## src/rtl/seq_multiplier.sv

```systemverilog
// Shift-and-add unsigned multiplier: one (N+1)-bit multiplying adder iterated N times,
// with a start/ready request handshake and a one-cycle done pulse carrying the 2N-bit product.
module seq_multiplier #(
  parameter int N = 4
) (
  input  logic           clk,
  input  logic           rst_n,
  input  logic           start,
  input  logic [N-1:0]   a,
  input  logic [N-1:0]   b,
  output logic           ready,
  output logic           done,
  output logic [2*N-1:0] p
);

  localparam int CW = $clog2(N + 1);
  localparam logic [CW-1:0] LAST_ITER = CW'(N - 1);

  typedef enum logic [1:0] {IDLE, BUSY, DONE} state_t;

  state_t           state_q, state_d;
  logic [N-1:0]     mcand_q, mcand_d;
  logic [N-1:0]     mult_q, mult_d;
  logic [N:0]       acc_q, acc_d;
  logic [CW-1:0]    cnt_q, cnt_d;
  logic [2*N-1:0]   p_q, p_d;
  logic             ready_q, ready_d;
  logic             done_q, done_d;
  logic [N:0]       sum;

  function automatic logic [N:0] mul_add(input logic [N:0] x, input logic [N:0] y,
                                         input logic m);
    return x + (m ? y : '0);
  endfunction

  // acc_q[N] is always zero after the shift, so acc_q equals {1'b0, acc_q[N-1:0]}.
  assign sum = mul_add(acc_q, {1'b0, mcand_q}, mult_q[0]);

  always_comb begin
    state_d = state_q;
    mcand_d = mcand_q;
    mult_d  = mult_q;
    acc_d   = acc_q;
    cnt_d   = cnt_q;
    p_d     = p_q;
    case (state_q)
      IDLE: begin
        if (start) begin
          mcand_d = a;
          mult_d  = b;
          acc_d   = '0;
          cnt_d   = '0;
          state_d = BUSY;
        end
      end
      BUSY: begin
        acc_d  = {1'b0, sum[N:1]};
        mult_d = {sum[0], mult_q[N-1:1]};
        cnt_d  = cnt_q + 1'b1;
        if (cnt_q == LAST_ITER) begin
          state_d = DONE;
          p_d     = {sum, mult_q[N-1:1]};
        end
      end
      DONE:    state_d = IDLE;
      default: state_d = IDLE;
    endcase
    ready_d = (state_d == IDLE);
    done_d  = (state_d == DONE);
  end

  always_ff @(posedge clk or negedge rst_n) begin
    if (!rst_n) begin
      state_q <= IDLE;
      mcand_q <= '0;
      mult_q  <= '0;
      acc_q   <= '0;
      cnt_q   <= '0;
      p_q     <= '0;
      ready_q <= 1'b1;
      done_q  <= 1'b0;
    end else begin
      state_q <= state_d;
      mcand_q <= mcand_d;
      mult_q  <= mult_d;
      acc_q   <= acc_d;
      cnt_q   <= cnt_d;
      p_q     <= p_d;
      ready_q <= ready_d;
      done_q  <= done_d;
    end
  end

  assign ready = ready_q;
  assign done  = done_q;
  assign p     = p_q;

endmodule

```

## config.mk

```make
export PLATFORM = ihp-sg13g2
export DESIGN_NAME = seq_multiplier
export DESIGN_NICKNAME = d
export VERILOG_FILES = /design/src/rtl/seq_multiplier.sv
export SDC_FILE = /design/constraint.sdc
export NUM_CORES = 1
export LEC_CHECK = 0
export BUFFER_PORTS_ARGS = -buffer_cell sg13g2_buf_2
export CORE_MARGIN = 22
export CORE_UTILIZATION = 50
export DETAILED_ROUTE_END_ITERATION = 7
export GPL_TIMING_DRIVEN = 1
export PLACE_DENSITY = 0.74
export SLEW_MARGIN = 20
export SYNTH_ARGS = -nofsm -noshare
export SYNTH_HDL_FRONTEND = slang
export SYNTH_SLANG_ARGS = --single-unit
```

## constraint.sdc

```tcl
create_clock -name clk -period 1 [get_ports clk]
set_clock_uncertainty 0.15 [all_clocks]
set_input_delay 0.1 -clock clk [delete_from_list [all_inputs] [get_ports clk]]
set_output_delay 0.1 -clock clk [all_outputs]
set_load 0.005 [all_outputs]
```

After elaboration in Yosys (flattened, before gate mapping)

Cells that the tools add are included.

Flip-flop bits (word level): 28
Latch bits: 0
RAM bits: 0
ROM bits: 0
Bits of input ports: 11
Output and inout port bits: 10
Logic and storage cells: 30
Memories kept: 0

Add/sub/neg operators: 2
Multiply operators: 0
Divide/modulo/power cells: 0
Magnitude comparators: 0
Eq/ne operators: 4
Shift operators: 0
Multiplexer cells: 10
Bitwise logic cells: 0
Reductions and logical operators: 6

Operators with widths:

| operator                                      | count |
|---|---|
| case mux 5 bit (2 select lines)               | 1 |
| 2-to-1 mux 4 bit                              | 2 |
| case mux 4 bit (2 select lines)               | 1 |
| case mux 3 bit (2 select lines)               | 1 |
| AND reduction 2 bit                           | 3 |
| adder 5 x 4 -> 5 bit                          | 1 |
| 2-to-1 mux 5 bit                              | 1 |
| zero test 2 bit                               | 2 |
| 2-to-1 mux 2 bit                              | 2 |
| case mux 2 bit (2 select lines)               | 1 |
| adder 3 x 1 -> 3 bit, second input constant   | 1 |
| == test 3 x 2 -> 1 bit, second input constant | 1 |
| 2-to-1 mux 3 bit                              | 1 |
| == test 2 x 1 -> 1 bit, second input constant | 1 |
| == test 2 bit, second input constant          | 1 |
| inequality test 2 bit, second input constant  | 1 |
| nonzero test 2 bit                            | 1 |

Longest topological paths before layout

Gate-level depths: netlist of the first run.

Depth in word-level cells: 4
Gate-level depth with buffers: 6
Depth with buffers taken out: 5

Least setup slack after synthesis of the first run

OpenSTA, ideal clock, no wires.

Path kind: reg2reg
From: register acc_q[0]
To: register acc_q[2]
Setup time: 0.121 ns
Arrival: 0.788 ns
Required time: 0.729 ns
Slack: -0.059 ns
Stages on the path, launching flop included: 6
Path buffers: 0
Clock period less this slack: 1.059 ns
Cell sequence: dfrbpq_1 a21o_1 a221oi_1 or3_1 nand4_1 nand3_1

Cells in the longest elaborated chain, start to end: 2

Ends and longest elaborated chain:

| item                            | RTL line | source |
|---|---|---|
| start: declaration              | 24       | `logic [N:0] acc_q, acc_d;` |
| start signal: assignment        | 77       | `acc_q <= '0;` |
| start signal: assignment        | 86       | `acc_q <= acc_d;` |
| adder 5 x 4 -> 5 bit            | 33       | `return x + (m ? y : '0);` |
| case mux 5 bit (2 select lines) | 46       | `case (state_q)` |

Every way passes these cells.
A chain may end at the register's enable or synchronous reset.

Worst setup path after layout of the first run

From: register mcand_q[0]
To: register p_q[6], in the netlist p[6]

Cells in the longest elaborated chain, start to end: 2

Ends and longest elaborated chain:

| item                     | RTL line | source |
|---|---|---|
| start: declaration       | 22       | `logic [N-1:0] mcand_q, mcand_d;` |
| start signal: assignment | 84       | `mcand_q <= mcand_d;` |
| 2-to-1 mux 4 bit         | 33       |  |
| adder 5 x 4 -> 5 bit     | 33       |  |
| end signal: assignment   | 88       | `p_q <= p_d;` |
| end: declaration         | 26       | `logic [2*N-1:0] p_q, p_d;` |

Every way passes these cells.

==> results of run 1 <==
## cells by family after synthesis
logic type	share of synthesized area, %
AO/OA/AOI/OAI	15.0
flip-flops	54.7
buffers and inverters	3.98
multiplexers	5.53
AND/OR/NAND/NOR	18.3
XOR/XNOR	2.49
## through the flow
| step | cell area (sq um) | worst slack (ps) |
|---|---|---|
| after global placement | 2760 | -86.7 |
| after floorplan | 2350 | -39.8 |
| final | 3200 | -134 |
| after detailed placement | 2760 | -121 |
| after global routing | 3200 | -194 |
| after CTS | 3050 | -131 |
## power breakdown
| group | total, mW | switching [mW] | internal (mW) |
|---|---|---|---|
| sequential | 2.25 | 0.220 | 2.03 |
| clock | 0.321 | 0.214 | 0.107 |
| combinational | 1.73 | 0.844 | 0.882 |
| total | 4.30 | 1.28 | 3.02 |
## worst max-delay path: stages, from the launching register on
cell and delay (ps):
dfrbpq_2 220, a21o_1 130, a221oi_1 210, or3_1 150
nand4_1 90, nand3_1 70
## layout make-up
type                    count  area share, %
multi-input cells          97           31.8
repair buffers             84           25.2
clock buffers               5           1.42
flip-flops and latches     26           40.2
clock inverters             2          0.340
inverters                   6           1.02
## sequential cells by signal, indices dropped and copies added, names as in the netlist
signal   count
state_q      1
ready        1
done         1
acc_q        4
mult_q       4
mcand_q      4
cnt_q        3
p            8
## how the worst max path moves through the flow
stage / from / to / slack (ps) / cells after the start
2_1_floorplan: acc_q[0]$_DFFE_PN0P_ / acc_q[2]$_DFFE_PN0P_ / -40 / 5
3_3_place_gp: acc_q[0]$_DFFE_PN0P_ / acc_q[2]$_DFFE_PN0P_ / -90 / 5
4_1_cts: acc_q[0]$_DFFE_PN0P_ / p[6]$_DFFE_PN0P_ / -130 / 5
5_1_grt: mcand_q[0]$_DFFE_PN0P_ / p[6]$_DFFE_PN0P_ / -190 / 5
3_5_place_dp: mcand_q[0]$_DFFE_PN0P_ / p[6]$_DFFE_PN0P_ / -120 / 5
6_report: mcand_q[0]$_DFFE_PN0P_ / p[6]$_DFFE_PN0P_ / -130 / 5
## metal layers
metal / vias up / wire [um]
Metal5: - / 13
Metal4: 4 / 260
Metal3: 38 / 2050
Metal2: 582 / 2550
Metal1: 661 / -
## cell usage after synthesis
| cell type | count |
|---|---|
| a22oi_1 | 7 |
| nand4_1 | 4 |
| o21ai_1 | 16 |
| nor2_2 | 1 |
| nand2_1 | 17 |
| buf_4 | 2 |
| nand3_1 | 2 |
| nor3_1 | 4 |
| and3_1 | 1 |
| nand2b_1 | 2 |
| or2_1 | 2 |
| mux2_1 | 6 |
| nor2b_1 | 1 |
| inv_1 | 6 |
| buf_8 | 1 |
| xnor2_1 | 1 |
| mux2_2 | 1 |
| buf_1 | 1 |
| a221oi_1 | 2 |
| dfrbpq_1 | 26 |
| and2_1 | 2 |
| a21oi_1 | 8 |
| xor2_1 | 3 |
| a21o_1 | 2 |
| or3_1 | 1 |
| nor2_1 | 13 |
| nand2_2 | 1 |
## what timing repair did
item	CTS	global route
endpoints found under the hold margin	12	0
pin swaps	15	15
hold buffers	9	0
setup buffers	5	14
setup endpoints to repair	15	21
resized for setup	9	14
==> metrics.md, run 1 <==
| Metric | Value |
|---|---|
| Status | `finished with violations` |
| Violated checks | `negative setup slack` |
| Max-fanout violation count | `0` |
| Site row count | `17` |
| Max-cap violations | `0` |
| Startpoint types | `register` |
| Area of the die | `12,600 sq um` |
| Drt drc | `0` |
| Hold Path Class | `in -> reg` |
| Initial antenna violation count | `0` |
| Fillers | `192` |
| Actual slew at the worst max-slew pin | `218 ps` |
| CP Data Required Time | `940 ps` |
| Gr usage total | `5.50%` |
| Final slew viol count | `0` |
| Final TNS setup | `-942 ps` |
| Global route total overflow | `0` |
| GR Util Metal4 | `0%` |
| Fin. Hold Viols | `0` |
| Yosys warning total | `1` |
| I/O pin total | `21` |
| Setup Crit Path Kind | `reg -> reg` |
| GRT Max-Usage Layer | `Metal2` |
| Syn Nets | `144` |
| Synth top area cells | `dfrbpq_1 55%, o21ai_1 6.2%, nand2_1 5.3%, mux2_1 4.7%, nor2_1 4.1%` |
| Fin cells | `220` |
| Width of the die | `112 um` |
| F_max | `~0.9 GHz` |
| Post-synth top area cell | `dfrbpq_1` |
| Post-layout min period | `about 1100 ps` |
| HPWL after DPL | `between 3000 and 4000 um` |
| Worst relative slew slack | `91.3%` |
| VDD IR max | `about 7.1 mV` |
| Worst R2R Path Depth | `5` |
| Reg2Reg Capture Point | `p[6]$_DFFE_PN0P_` |
| Post-layout net count | `231` |
| Final ANT Viol Nets | `0` |
| Pin count of the biggest net entering global routing | `9` |
| Worst flop-to-flop path startpoint | `mcand_q[0]$_DFFE_PN0P_` |
| Seq/Total Area, Yosys | `54.7%` |
| Post-synth top area share | `54.7%` |
| Mapped cell area | `2330 sq um` |
| Area delta synth->final | `37.4%` |
| Avg Cell Area, Syn | `~18 sq um` |
| Maximum buffer depth of the clock tree | `2` |
| Vias per cell | `5.84` |
| End-of-flow core utilization | `73.6%` |
| PD cells | `1340 nW/um^2` |
| Final worst slack | `-134 ps` |
| Vias | `1,285` |
| Diodes inserted | `0` |
| Chip Height | `112 um` |
| CTS Sinks | `26` |
| Leakage | `96.1 nW` |
| Wirelength per Cell | `roughly 22 um` |
| Total power | `4.30 mW` |
| CP Capture Type | `register` |
| GR Layer Usage Metal3 | `8.91%` |
| Core area | `4350 sq um` |
| RePlAce Congestion | `0.482` |
| GRT Metal2 Usage | `13.7%` |
| Most frequent cells in the layout | `44 x buf_1, 32 x buf_2, 19 x dfrbpq_1` |
| Root Buffer | `buf_2` |
| WHS Path Cells | `6` |
| Setup-failing EPs final | `13` |
| Yosys reg bits | `26` |
| Unique cell type count in the Yosys netlist | `27` |
| Max H-tree Level | `2` |
| Clock transition at path regs | `80 ps` |
| Period utilization | `113%` |
| Layout cell share with drive strength beyond 1 | `27.3%` |
| Vias in the first global route | `1,239` |
| FF/Latch Area | `1290 sq um` |
| WP data arrival | `1080 ps` |
| RSZ-0062 raised after global routing | `yes` |
| Worst Min Path Start | `start` |
| Num CTS Buffers | `5` |
| Worst-Skew Late Latency | `~210 ps` |
| 1st-iter DRT viols | `97` |
| Routed WL | `4870 um` |
| Tap Cells | `0` |
| CTS tree | `built` |
| Tightest hold margin | `124 ps` |
| CP max FO | `4` |
| Area of the multi-input gates | `about 1000 sq um` |
| Reg2Reg Setup Slack | `-130 ps` |
| Dpl cells | `187` |
| First-pass GRT wire length | `7410 um` |
| Hold EP | `mcand_q[3]$_DFFE_PN0P_` |
| Initial Utilization | `53.5%` |
| Most common cell after layout, fill and taps aside | `buf_1` |
| Cells after Synth | `133` |
| DRT Pass-1 Iters | `4` |
| I/O Buffers | `20` |
No activity file was read; power rests on OpenSTA's default activity.
==> run 2, diff against run 1 <==
--- a/config.mk
+++ b/config.mk
@@ -11,6 +11,7 @@
 export DETAILED_ROUTE_END_ITERATION = 7
 export GPL_TIMING_DRIVEN = 1
 export PLACE_DENSITY = 0.74
+export RECOVER_POWER = 25
 export SLEW_MARGIN = 20
 export SYNTH_ARGS = -nofsm -noshare
 export SYNTH_HDL_FRONTEND = slang
==> run 2 against run 1 <==
  * The run still ends with negative setup slack unresolved
  * Fmax about the same
  * Utilization is 0.17 points lower
  * Hold slack improved by 0.81 ps
  * Flip-flop and latch count unchanged
  * Routed wire length hardly changed
  * Clock power barely moved
  * Global-route usage stayed put
  * Design area shrank 0.23%
  * Sequential share of layout area is 0.091 points higher
  * Die area is the same
  * Critical path type unchanged
  * Highest routed layer unchanged
==> metrics.md, run 2 (synthesis gave the netlist of run 1 again) <==
| Metric | Value |
|---|---|
| Period utilization | `113% (about the same)` |
| Routed WL | `4870 um (about the same)` |
| End-of-flow core utilization | `73.4% (was 73.6%)` |
| Initial antenna violation count | `0 (unchanged)` |
| CP Data Required Time | `940 ps (about the same)` |
| Final slew viol count | `0 (unchanged)` |
| Slowest cell on the critical path | `dfrbpq_2 (unchanged)` |
| Area of the die | `12,600 sq um (unchanged)` |
| Num CTS Buffers | `5 (unchanged)` |
| Max H-tree Level | `2 (unchanged)` |
| Area delta synth->final | `37.1% (was 37.4%)` |
| Worst-Skew Late Latency | `210 ps (about the same)` |
| Fillers | `194 (was 192)` |
| Layout cell share with drive strength beyond 1 | `25.5% (was 27.3%)` |
| Vias in the first global route | `1,239 (unchanged)` |
| WP data arrival | `1080 ps (about the same)` |
| First-pass GRT wire length | `7410 um (unchanged)` |
| CTS Sinks | `26 (unchanged)` |
| Pin count of the biggest net entering global routing | `9 (unchanged)` |
| Wirelength per Cell | `22.1 um (about the same)` |
| Post-layout net count | `231 (unchanged)` |
| Post-layout min period | `1130 ps (about the same)` |
| RePlAce Congestion | `0.482 (unchanged)` |
| Most frequent cells in the layout | `48 x buf_1, 28 x buf_2, 19 x dfrbpq_1 (was 44 x buf_1, 32 x buf_2, 19 x dfrbpq_1)` |
| Total power | `4.28 mW (was 4.30 mW)` |
| Critical path's largest stage delay | `220 ps (about the same)` |
| Final worst slack | `-134 ps (about the same)` |
| Fin. Hold Viols | `0 (unchanged)` |
| Global route total overflow | `0 (unchanged)` |
| Diodes inserted | `0 (unchanged)` |
| Max-cap violations | `0 (unchanged)` |
| CTS tree | `built (unchanged)` |
| Worst relative slew slack | `91.3% (unchanged)` |
| Status | `finished with violations (unchanged)` |
| Site row count | `17 (unchanged)` |
| Gr usage total | `5.50% (unchanged)` |
| Vias | `1,285 (unchanged)` |
| VDD IR max | `7.13 mV (about the same)` |
| CP cell instances | `a21o_1, a221oi_1, or3_1, nand4_1, nand3_1 (unchanged)` |
| I/O pin total | `21 (unchanged)` |
| Max reg flops | `8 (unchanged)` |
| Tightest hold margin | `125 ps (was 124 ps)` |
| Width of the die | `112 um (unchanged)` |
| Vias per cell | `5.84 (unchanged)` |
| CP Capture Type | `register (unchanged)` |
| Hold Path Class | `in -> reg (unchanged)` |
| Core area | `4350 sq um (unchanged)` |
| Chip Height | `112 um (unchanged)` |
| Final ANT Viol Nets | `0 (unchanged)` |
| Root Buffer | `buf_2 (unchanged)` |
| Leakage | `96.2 nW (was 96.1 nW)` |
| Setup Crit Path Kind | `reg -> reg (unchanged)` |
| Violated checks | `negative setup slack (unchanged)` |
| F_max | `0.882 GHz (was 0.881 GHz)` |
| 1st-iter DRT viols | `96 (was 97)` |
| Max-fanout violation count | `0 (unchanged)` |
| Dpl cells | `187 (unchanged)` |
| CP max FO | `4 (unchanged)` |
| Maximum buffer depth of the clock tree | `2 (unchanged)` |
| Clock transition at path regs | `80 ps (about the same)` |
| Setup-failing EPs final | `13 (unchanged)` |
| DRT Pass-1 Iters | `4 (unchanged)` |
| Actual slew at the worst max-slew pin | `218 ps (unchanged)` |
| HPWL after DPL | `3450 um (unchanged)` |
| Startpoint types | `register (unchanged)` |
| I/O Buffers | `20 (unchanged)` |
| RSZ-0062 raised after global routing | `yes (unchanged)` |
| PD cells | `1340 nW/um^2 (about the same)` |
| Initial Utilization | `53.5% (unchanged)` |
| Fin cells | `220 (unchanged)` |
| Tap Cells | `0 (unchanged)` |
| Drt drc | `0 (unchanged)` |
| Most common cell after layout, fill and taps aside | `buf_1 (unchanged)` |
## run 2: cell count changes in the layout (fill, tap and decap cells not counted)
cell,before,now
buf_2,32,28
buf_1,44,48
## run 2: layer usage
layer / routed length (um) / vias up / part of all wire [%] / GRT usage, %
Metal1: - / 661 / - / -
Metal2: 2550 / 582 / 52 / 13.7
Metal3: 2030 / 37 / 42 / 8.91
Metal4: 260 / 5 / 5.3 / 0
Metal5: 29 / - / 0.60 / 0
## run 2: path summary, 6_finish.rpt
kind,from,to,slack [ps],depth (start not counted)
worst max-delay path,mcand_q[0]$_DFFE_PN0P_,p[6]$_DFFE_PN0P_,-130,5
worst min-delay path,start,mcand_q[3]$_DFFE_PN0P_,120,6
worst max register to register,mcand_q[0]$_DFFE_PN0P_,p[6]$_DFFE_PN0P_,-130,5
worst min register to register,p[3]$_DFFE_PN0P_,p[3]$_DFFE_PN0P_,170,2
max in group asynchronous,rst_n,mult_q[1]$_DFFE_PN0P_,50,3
min in group asynchronous,rst_n,acc_q[0]$_DFFE_PN0P_,430,2
## run 2: what timing repair did
| action | 4_1_cts | 5_1_grt |
|---|---|---|
| endpoints found under the hold margin | 12 | 0 |
| setup endpoints to repair | 15 | 21 |
| hold buffers | 9 | 0 |
| gates resized for setup | 9 | 14 |
| pin swaps | 15 | 15 |
| setup buffers | 5 | 14 |
## run 2: final cells by class
cell class | count | area, sq um | share of cell area (%)
repair buffers | 84 | 798 | 25.0
flip-flops and latches | 26 | 1290 | 40.3
clock buffers | 5 | 45.4 | 1.42
clock inverters | 2 | 10.9 | 0.341
multi-input cells | 97 | 1020 | 31.9
inverters | 6 | 32.7 | 1.02
## run 2: metrics by stage
step	TNS [ps]	setup WS [ps]	area [sq um]
after floorplan	-187	-39.8	2350
after global placement	-410	-86.7	2760
after detailed placement	-614	-121	2760
after CTS	-787	-131	3050
after global routing	-1960	-194	3190
final	-940	-134	3190
## run 2: where the power goes
| group | internal (mW) | total, mW | switching [mW] |
|---|---|---|---|
| Clock | 0.107 | 0.320 | 0.213 |
| Combinational | 0.870 | 1.71 | 0.843 |
| Sequential | 2.03 | 2.25 | 0.220 |
| Total | 3.01 | 4.28 | 1.28 |
## run 2: worst max-delay path, delay by kind of cell, from the launching register on
family / cells / cell delay, ps
AOI/OAI and AO/OA: 2 / 340
DFF: 1 / 220
and+or+nand+nor: 3 / 310
==> run 3, diff against run 2 <==
--- a/config.mk
+++ b/config.mk
@@ -7,11 +7,10 @@
 export LEC_CHECK = 0
 export BUFFER_PORTS_ARGS = -buffer_cell sg13g2_buf_2
 export CORE_MARGIN = 22
-export CORE_UTILIZATION = 50
+export CORE_UTILIZATION = 55
 export DETAILED_ROUTE_END_ITERATION = 7
 export GPL_TIMING_DRIVEN = 1
-export PLACE_DENSITY = 0.74
-export RECOVER_POWER = 25
+export PLACE_DENSITY = 0.78
 export SLEW_MARGIN = 20
 export SYNTH_ARGS = -nofsm -noshare
 export SYNTH_HDL_FRONTEND = slang
==> constraint.sdc (replaced) <==
create_clock -name clk -period 1.4 [get_ports clk]
set_clock_uncertainty 0.15 [all_clocks]
set_input_delay 0.14 -clock clk [delete_from_list [all_inputs] [get_ports clk]]
set_output_delay 0.14 -clock clk [all_outputs]
set_load 0.005 [all_outputs]
==> run 3 against run 2 <==
  * The run now ends clean
  * Die area shrank 5.6%
  * Combinational power down 51%
  * Routed wire length is 9.2% lower
  * Fmax fell by 12%
  * Hold slack worse by 110 ps
  * Cell count fell by 21%
  * Largest cell class unchanged
  * Largest power group unchanged
  * Highest routed layer is now Metal4
==> metrics.md, run 3 (synthesis gave the netlist of run 1 again) <==
| Metric | Value |
|---|---|
| Status | `finished clean (was finished with violations)` |
| Critical path's largest stage delay | `220 ps (about the same)` |
| Core area | `4160 sq um (was 4350 sq um)` |
| Power share of the clock group | `8.6% (was 7.5%)` |
| GR Util Metal4 | `0.161% (was 0%)` |
| Post-layout min period | `1280 ps (was 1130 ps)` |
| Most common cell after layout, fill and taps aside | `buf_2 (was buf_1)` |
| Routed WL | `4420 um (was 4870 um)` |
| GR Layer Usage Metal3 | `7.79% (was 8.91%)` |
| F_max | `0.780 GHz (was 0.882 GHz)` |
| Leakage | `107 nW (was 96.2 nW)` |
| Initial Utilization | `55.9% (was 53.5%)` |
| Startpoint types | `register (unchanged)` |
| CP Capture Type | `register (unchanged)` |
| Max-cap violations | `0 (unchanged)` |
| WP data arrival | `1210 ps (was 1080 ps)` |
| Final TNS setup | `0 ps (was -940 ps)` |
| Slowest cell on the critical path | `dfrbpq_1 (was dfrbpq_2)` |
| Wirelength per Cell | `25.4 um (was 22.1 um)` |
| Max-fanout violation count | `0 (unchanged)` |
| RePlAce Congestion | `0.506 (was 0.482)` |
| Num CTS Buffers | `5 (unchanged)` |
| DRT Pass-1 Iters | `4 (unchanged)` |
| Post-CTS resize count | `0 (was 9)` |
| Worst path top cell family by delay | `simple AND/OR/NAND/NOR gates (was compound AO/OA/AOI/OAI gates)` |
| Setup Crit Path Kind | `reg -> reg (unchanged)` |
| Site row count | `17 (unchanged)` |
| Drt drc | `0 (unchanged)` |
| CP Data Required Time | `1320 ps (was 940 ps)` |
| Cell-internal power | `1.89 mW (was 3.01 mW)` |
| CTS Sinks | `26 (unchanged)` |
| Final ANT Viol Nets | `0 (unchanged)` |
| GRT Max-Usage Layer | `Metal2 (unchanged)` |
| Vias in the first global route | `1,077 (was 1,239)` |
| CP max FO | `7 (was 4)` |
| RSZ-0062 raised after global routing | `no (was yes)` |
| Gr usage total | `5.34% (was 5.50%)` |
| Area of the die | `11,900 sq um (was 12,600 sq um)` |
| 1st-iter DRT viols | `55 (was 96)` |
| Sequential fraction of design power | `60.2% (was 52.5%)` |
| Vias | `1,124 (was 1,285)` |
| Period utilization | `91.6% (was 113%)` |
| Layout cell share with drive strength beyond 1 | `17.2% (was 25.5%)` |
| Sw Pwr | `804 uW (was 1.28 mW)` |
| Dpl cells | `160 (was 187)` |
| Max reg flops | `8 (unchanged)` |
| Most frequent cells in the layout | `27 x buf_2, 26 x dfrbpq_1, 17 x nand2_1 (was 48 x buf_1, 28 x buf_2, 19 x dfrbpq_1)` |
| Post-layout net count | `185 (was 231)` |
| Post-CTS Hold Fix Bufs | `6 (was 9)` |
| Chip Height | `109 um (was 112 um)` |
| Area delta synth->final | `16.1% (was 37.1%)` |
| I/O Buffers | `20 (unchanged)` |
| Fin cells | `174 (was 220)` |
| VDD IR max | `5.27 mV (was 7.13 mV)` |
| Fin. Hold Viols | `0 (unchanged)` |
| Setup bufs post-CTS | `0 (was 5)` |
| Hold Path Class | `in -> async (was in -> reg)` |
| Tap Cells | `0 (unchanged)` |
| CTS tree | `built (unchanged)` |
| Pin count of the biggest net entering global routing | `9 (unchanged)` |
| Width of the die | `109 um (was 112 um)` |
| Root Buffer | `buf_2 (unchanged)` |
| Max H-tree Level | `2 (unchanged)` |
| Switching Fraction | `29.8% (about the same)` |
| PD cells | `997 nW/um^2 (was 1340 nW/um^2)` |
| First-pass GRT wire length | `6980 um (was 7410 um)` |
| HPWL after DPL | `3360 um (was 3450 um)` |
| Global route total overflow | `0 (unchanged)` |
| Actual slew at the worst max-slew pin | `265 ps (was 218 ps)` |
| Maximum buffer depth of the clock tree | `2 (unchanged)` |
| Final slew viol count | `0 (unchanged)` |
| I/O pin total | `21 (unchanged)` |
| CP cell instances | `nand2_1, or2_1, nor2_2, buf_1, nor2_1, a21oi_1 (was a21o_1, a221oi_1, or3_1, nand4_1, nand3_1)` |
| Gate power share | `31.3% (was 40.0%)` |
| Bufs and invs on worst path | `1 (was 0)` |
| Diodes inserted | `0 (unchanged)` |
| Worst-Skew Late Latency | `210 ps (about the same)` |
| Vias per cell | `6.46 (was 5.84)` |
| Worst relative slew slack | `89.4% (was 91.3%)` |
| Setup-failing EPs final | `0 (was 13)` |
| Initial antenna violation count | `0 (unchanged)` |
| Clock transition at path regs | `80 ps (about the same)` |
| GRT Metal2 Usage | `14.3% (was 13.7%)` |
run 3: path summary, 6_finish.rpt:
check | start | endpoint | slack (ps) | cells after the start
min in group clk | b[2] | mult_q[2]$_DFFE_PN0P_ | 30 | 3
max in group asynchronous | rst_n | mult_q[2]$_DFFE_PN0P_ | 720 | 3
max reg2reg | cnt_q[0]$_DFFE_PN0P_ | p[3]$_DFFE_PN0P_ | 120 | 6
min | rst_n | mcand_q[3]$_DFFE_PN0P_ | 10 | 1
max | cnt_q[0]$_DFFE_PN0P_ | p[3]$_DFFE_PN0P_ | 120 | 6
min reg2reg | p[7]$_DFFE_PN0P_ | p[7]$_DFFE_PN0P_ | 160 | 2
run 3: area by class of cell:
| class | instances | area, sq um |
|---|---|---|
| inverter | 6 | 32.7 |
| fill | 207 | 1460 |
| clock inverter | 2 | 10.9 |
| sequential | 26 | 1270 |
| multi-input combinational | 97 | 962 |
| clock buffer | 5 | 45.4 |
| timing repair buffer | 38 | 379 |
run 3: routing by layer:
layer	vias to the layer above	wire length [um]	part of all wire [%]
Metal1	566	-	-
Metal2	531	2440	55
Metal3	27	1860	42
Metal4	0	122	2.8
Metal5	-	0	0
run 3: worst reg2reg max path, stage delays in order, from the launching register on:
cell	delay [ps]
dfrbpq_1	220
nand2_1	100
or2_1	190
nor2_2	200
buf_1	170
nor2_1	50
a21oi_1	80
run 3: metrics by stage:
step | hold slack [ps] | setup slack (ps) | utilization [%] | total power, mW | instance area (sq um)
floorplan | 85.6 | 341 | - | 2.17 | 2330
global placement | 136 | 205 | 60.8 | 2.40 | 2530
detailed placement | 136 | 137 | 60.8 | 2.46 | 2530
CTS | 14.2 | 95.7 | 64.5 | 2.70 | 2690
global route | 0.759 | 40.2 | 64.9 | 2.84 | 2700
finish | 10.6 | 117 | 64.9 | 2.69 | 2700
run 3: power groups by stage:
stage / Sequential, mW / Clock (mW) / Combinational, mW
2_1_floorplan: 1.58 / 0 / 0.587
3_3_place_gp: 1.62 / 0 / 0.775
3_5_place_dp: 1.64 / 0 / 0.820
4_1_cts: 1.62 / 0.235 / 0.841
5_1_grt: 1.65 / 0.263 / 0.932
6_report: 1.62 / 0.231 / 0.842
